==> config.mk <==
export PLATFORM = ihp-sg13g2
export DESIGN_NAME = inst_fetch
export DESIGN_NICKNAME = d
export VERILOG_FILES = /design/src/rtl/inst_fetch.sv
export SDC_FILE = /design/constraint.sdc
export NUM_CORES = 1
export LEC_CHECK = 0
export ABC_AREA = 1
export BUFFER_PORTS_ARGS = -buffer_cell sg13g2_buf_2
export CORE_ASPECT_RATIO = 0.9
export CORE_UTILIZATION = 44
export CTS_CLUSTER_DIAMETER = 80
export DETAILED_ROUTE_END_ITERATION = 10
export GPL_ROUTABILITY_DRIVEN = 0
export GPL_TIMING_DRIVEN = 1
export PLACE_DENSITY_LB_ADDON = 0.3
export SETUP_SLACK_MARGIN = 0.05
export SLEW_MARGIN = 20
export SYNTH_ARGS = -nofsm -noshare
export SYNTH_HDL_FRONTEND = slang
export SYNTH_SLANG_ARGS = --single-unit
==> constraint.sdc <==
create_clock -name clk -period 0.8 [get_ports clk]
set_input_delay 0.12 -clock clk [delete_from_list [all_inputs] [get_ports clk]]
set_output_delay 0.12 -clock clk [all_outputs]
set_load 0.05 [all_outputs]
==> src/rtl/inst_fetch.sv <==
// Instruction fetch stage: a byte-addressed PC feeds a combinational instruction memory,
// and one registered output slot hands each instruction to decode with a valid/ready handshake.
module inst_fetch #(
    parameter logic [7:0]  RESET_PC  = 8'h00,
    parameter logic [31:0] HALT_INST = 32'h0000_0073
) (
    input  logic        clk,
    input  logic        rst_n,
    output logic [5:0]  imem_addr,
    input  logic [31:0] imem_data,
    input  logic        redirect_valid,
    input  logic [7:0]  redirect_pc,
    output logic        out_valid,
    input  logic        out_ready,
    output logic [31:0] out_inst,
    output logic [7:0]  out_pc,
    output logic        halted
);

    typedef enum logic {
        RUN  = 1'b0,
        HALT = 1'b1
    } state_t;

    state_t     state;
    state_t     state_next;
    logic [7:0] pc;
    logic       load;
    logic       halt_hit;

    assign imem_addr = pc[7:2];

    always_ff @(posedge clk or negedge rst_n) begin
        if (!rst_n) begin
            state <= RUN;
        end else begin
            state <= state_next;
        end
    end

    // Redirect outranks everything, including a halt word arriving in the same cycle.
    always_comb begin
        state_next = state;
        if (redirect_valid) begin
            state_next = RUN;
        end else if (halt_hit) begin
            state_next = HALT;
        end
    end

    always_comb begin
        halted   = (state == HALT);
        load     = (state == RUN) && (!out_valid || out_ready) && !redirect_valid;
        halt_hit = load && (imem_data == HALT_INST);
    end

    always_ff @(posedge clk or negedge rst_n) begin
        if (!rst_n) begin
            pc        <= RESET_PC;
            out_valid <= 1'b0;
            out_inst  <= '0;
            out_pc    <= '0;
        end else if (redirect_valid) begin
            // Targets are word aligned; the flush applies even while decode is stalling.
            pc        <= redirect_pc & 8'hFC;
            out_valid <= 1'b0;
        end else if (load) begin
            out_inst  <= imem_data;
            out_pc    <= pc;
            out_valid <= 1'b1;
            pc        <= pc + 8'd4;
        end else if (out_valid && out_ready) begin
            out_valid <= 1'b0;
        end
    end

endmodule
==> metrics.txt <==
# TYPE chip_impl_metric gauge
chip_impl_info{name="run_status",value="finished, violations left"} 1
chip_impl_info{name="violations_in_the_final_reports",value="setup timing"} 1
chip_impl_metric{name="cts_inserted_buffers",unit=""} 9
chip_impl_metric{name="seq_area_frac_synth",unit="%"} 61.1
chip_impl_metric{name="fp.dieW",unit="um"} 131
chip_impl_info{name="worst_path_dominant_cell_family",value="buffers and inverters"} 1
chip_impl_metric{name="clkSinkCount",unit=""} 46
chip_impl_metric{name="netSwitchingPower",unit="mW"} 1.57
chip_impl_metric{name="start_util",unit="%"} 46.2
chip_impl_metric{name="worstPathBufferInverterCount",unit=""} 3
chip_impl_metric{name="num_tap_cells",unit=""} 0
chip_impl_metric{name="max_slew.worst_pin.slew",unit="ns"} 0.182
chip_impl_metric{name="cts_max_level",unit=""} 3
chip_impl_metric{name="num_antenna_cells",unit=""} 0
chip_impl_info{name="slowest_stage",value="dfrbpq_2"} 1
chip_impl_metric{name="path_clk_slew",unit="ns"} 0.05
chip_impl_metric{name="ant_nets",unit=""} 0
chip_impl_metric{name="netlist_area",unit="um^2"} 3690
chip_impl_metric{name="wl_per_cell",unit="um"} 27.1
chip_impl_metric{name="grt_antenna_before_repair",unit=""} 0
chip_impl_metric{name="num_rows",unit=""} 22
chip_impl_info{name="cts_root_buffer",value="buf_4"} 1
chip_impl_metric{name="cell_internal_power",unit="mW"} 4.75
chip_impl_info{name="most_numerous_cell_on_the_critical_path",value="buf_8"} 1
chip_impl_metric{name="layout.cells.non_filler",unit=""} 308
chip_impl_info{name="crit_type",value="reg -> reg"} 1
chip_impl_metric{name="drtPass1Iterations",unit=""} 4
chip_impl_metric{name="cap_violations",unit=""} 0
chip_impl_metric{name="placed_cell_area",unit="um^2"} 4680
chip_impl_metric{name="grt_overflow_total",unit=""} 0
chip_impl_metric{name="numPortBuffers",unit=""} 87
chip_impl_metric{name="worst_slew_margin_rel",unit="%"} 92.7
chip_impl_info{name="worstHoldPathType",value="in -> reg"} 1
chip_impl_info{name="rsz0062_at_grt",value="yes"} 1
chip_impl_metric{name="vdd_ir_drop_max",unit="uV"} 6690
chip_impl_metric{name="via_count_of_the_first_global_routing_pass",unit=""} 1709
chip_impl_metric{name="ys_warn_count",unit=""} 1
chip_impl_metric{name="synth_cells",unit=""} 173
chip_impl_metric{name="worst_hold_slack",unit="ns"} 0.0686
chip_impl_metric{name="critical_path_arrival",unit="ns"} 0.96
chip_impl_metric{name="total_detailed_routing_wirelength",unit="um"} 8340
chip_impl_metric{name="synth.ff_latch_count",unit=""} 46
chip_impl_metric{name="power_frac_seq",unit="%"} 57.3
chip_impl_metric{name="numPlacedInstances",unit=""} 281
chip_impl_metric{name="nFillCells",unit=""} 382
chip_impl_metric{name="chipHeight",unit="um"} 122
chip_impl_metric{name="clock_power_share",unit="%"} 16.0
chip_impl_metric{name="syn_area_per_cell",unit="um^2"} 21.3
chip_impl_metric{name="vias",unit=""} 1616
chip_impl_info{name="tritoncts",value="built"} 1
chip_impl_metric{name="clock_latency",unit="ns"} 0.24
chip_impl_metric{name="min_period_over_period",unit="%"} 106
chip_impl_info{name="end_kind",value="flop"} 1
chip_impl_metric{name="swShare",unit="%"} 24.9
chip_impl_metric{name="number_of_ports_placed_on_the_die_boundary",unit=""} 92
chip_impl_metric{name="dp_hpwl",unit="um"} 6300
chip_impl_metric{name="gr-usage-all-layers",unit="%"} 7.05
chip_impl_metric{name="post_route_cells_drive_above_1_share",unit="%"} 44.5
chip_impl_info{name="critical_path_start_type",value="flop"} 1
chip_impl_metric{name="final_period_minus_worst_setup_slack",unit="ns"} 0.845
chip_impl_metric{name="drt_iter0_drc",unit=""} 80
chip_impl_metric{name="worst-endpoint-required",unit="ns"} 0.91
chip_impl_metric{name="power.total",unit="mW"} 6.32
chip_impl_metric{name="grt_first_pass_wirelength",unit="um"} 11900
chip_impl_metric{name="final_nets",unit=""} 347
chip_impl_metric{name="layout_setup_ws",unit="ns"} -0.0448
chip_impl_metric{name="drv_slew",unit=""} 0
chip_impl_metric{name="fanout_violations",unit=""} 0
chip_impl_metric{name="timing.critical_path.slowest_cell_delay",unit="ns"} 0.20
chip_impl_metric{name="comb_power_share",unit="%"} 26.8
chip_impl_metric{name="fmaxAchievable",unit="GHz"} 1.18
chip_impl_metric{name="ctsLongestPathBuffers",unit=""} 2
chip_impl_metric{name="die_area",unit="um^2"} 16000
chip_impl_metric{name="timing.final.hold_violations",unit=""} 0
chip_impl_metric{name="vias_per_cell",unit=""} 5.25
chip_impl_info{name="critical_path.cell_chain",value="nor2_2 > nand2_2 > buf_8 > buf_8 > buf_16 > mux2_1"} 1
chip_impl_metric{name="remaining_drc_errors",unit=""} 0
chip_impl_metric{name="final-setup-viol-count",unit=""} 21
chip_impl_metric{name="cellLeakagePower",unit="nW"} 207
chip_impl_metric{name="yosys.cell_types.count",unit=""} 20
chip_impl_metric{name="grt_max_degree",unit=""} 9
chip_impl_metric{name="core-area",unit="um^2"} 7980
chip_impl_metric{name="power_per_cell_area",unit="nW/um^2"} 1150
chip_impl_metric{name="finalClockSkew",unit="ns"} 0.00917
chip_impl_metric{name="area_growth_syn_to_layout",unit="%"} 48.5
chip_impl_metric{name="final_cell_area",unit="um^2"} 5480
chip_impl_metric{name="critical_path.max_fanout",unit=""} 6
-- synthesized netlist by cell type --
library cell | count | area share [%]
inv_4 | 1 | 0.30
buf_1 | 2 | 0.39
nand2b_1 | 1 | 0.25
inv_8 | 1 | 0.49
nor2_1 | 18 | 3.5
inv_1 | 8 | 1.2
buf_8 | 4 | 2.6
a21oi_1 | 3 | 0.74
nor4_1 | 1 | 0.30
dfrbpq_1 | 46 | 61
nand3_1 | 6 | 1.5
buf_2 | 2 | 0.49
o21ai_1 | 8 | 2.0
nor2_2 | 4 | 1.2
nand2_2 | 3 | 0.89
a22oi_1 | 4 | 1.2
mux2_1 | 33 | 16
xor2_1 | 1 | 0.39
nand2_1 | 26 | 5.1
tielo | 1 | 0.20
-- cells by family (layout without fill, tap and decap cells) --
family	count (synthesis)	in the layout	synth area share [%]
buffers and inverters	18	152	5.41
and+or+nand+nor	59	59	12.7
AOI/OAI and AO/OA	15	15	3.88
xor gates and xnor gates	1	1	0.394
other	1	2	0.197
DFF	46	46	61.1
muxes	33	33	16.2
-- registers in the layout, indices dropped and copies added, names as in the netlist --
signal	cells
out_inst	32
out_pc	6
out_valid	1
pc	6
halted	1
-- path summary, 6_finish.rpt --
| kind | cells past startpoint | end | slack (ns) | startpoint |
|---|---|---|---|---|
| worst max-delay path | 6 | out_inst[11] | -0.04 | halted |
| worst min-delay path | 3 | out_inst[1] | 0.07 | imem_data[1] |
| worst max register to register | 6 | out_inst[11] | -0.04 | halted |
| worst min register to register | 2 | out_inst[0] | 0.30 | out_inst[0] |
| max in group asynchronous | 3 | out_inst[30] | 0.43 | rst_n |
| min in group asynchronous | 1 | out_inst[9] | 0.10 | rst_n |
-- power groups by stage --
stage | Clock, mW | Sequential [mW] | Combinational, mW
after floorplan | 0 | 4.16 | 0.336
after global placement | 0 | 3.61 | 1.34
after global routing | 1.14 | 3.64 | 1.78
after CTS | 1.04 | 3.60 | 1.47
after detailed placement | 0 | 3.62 | 1.35
final | 1.01 | 3.62 | 1.69
-- worst register-to-register path, stage delays in order, from the launching register on --
cell and delay, ns:
dfrbpq_2 0.20, nor2_2 0.07, nand2_2 0.08, buf_8 0.10
buf_8 0.08, buf_16 0.07, mux2_1 0.13
-- cells in the final DEF (no fill, tap or decap), types with 3 or more instances in the layout --
cell / n
buf_8: 21
nor2_1: 18
dfrbpq_1: 38
mux2_1: 33
nor2_2: 4
a22oi_1: 4
dfrbpq_2: 8
o21ai_1: 8
buf_4: 30
buf_16: 5
buf_2: 64
buf_1: 20
inv_1: 10
nand2_1: 26
nand3_1: 6
a21oi_1: 3
nand2_2: 3
-- layout make-up --
type,count,area (um^2),area share (%)
tie,2,14.5,0.265
clock buffer,14,167,3.05
sequential,46,2270,41.4
clock inverter,2,10.9,0.199
timing repair buffer,126,1720,31.3
multi-input combinational,108,1230,22.4
inverter,10,72.6,1.33
-- what timing repair did --
action / 4_1_cts / 5_1_grt
resized for setup: 26 / 46
hold buffers: 0 / 0
setup buffers: 3 / 8
hold endpoints to repair: 0 / 0
endpoints found under the setup margin: 48 / 75
pin swaps: 5 / 2
-- metrics by stage --
stage	setup TNS (ns)	setup WS, ns	util (%)
2_1_floorplan	-0.799	-0.0348	-
3_3_place_gp	-0.236	-0.0374	58.6
3_5_place_dp	-0.299	-0.0342	58.6
4_1_cts	-0.0661	-0.0206	63.2
5_1_grt	-1.79	-0.100	68.6
6_report	-0.417	-0.0448	68.6
-- layer usage --
layer | wire, um | share of wire [%] | global-route usage (%)
Metal3 | 3080 | 37 | 9.95
Metal2 | 5040 | 60 | 19.8
Metal4 | 225 | 2.7 | 0
Metal5 | 0 | 0 | 0
Power figures use the tool's default switching activity.
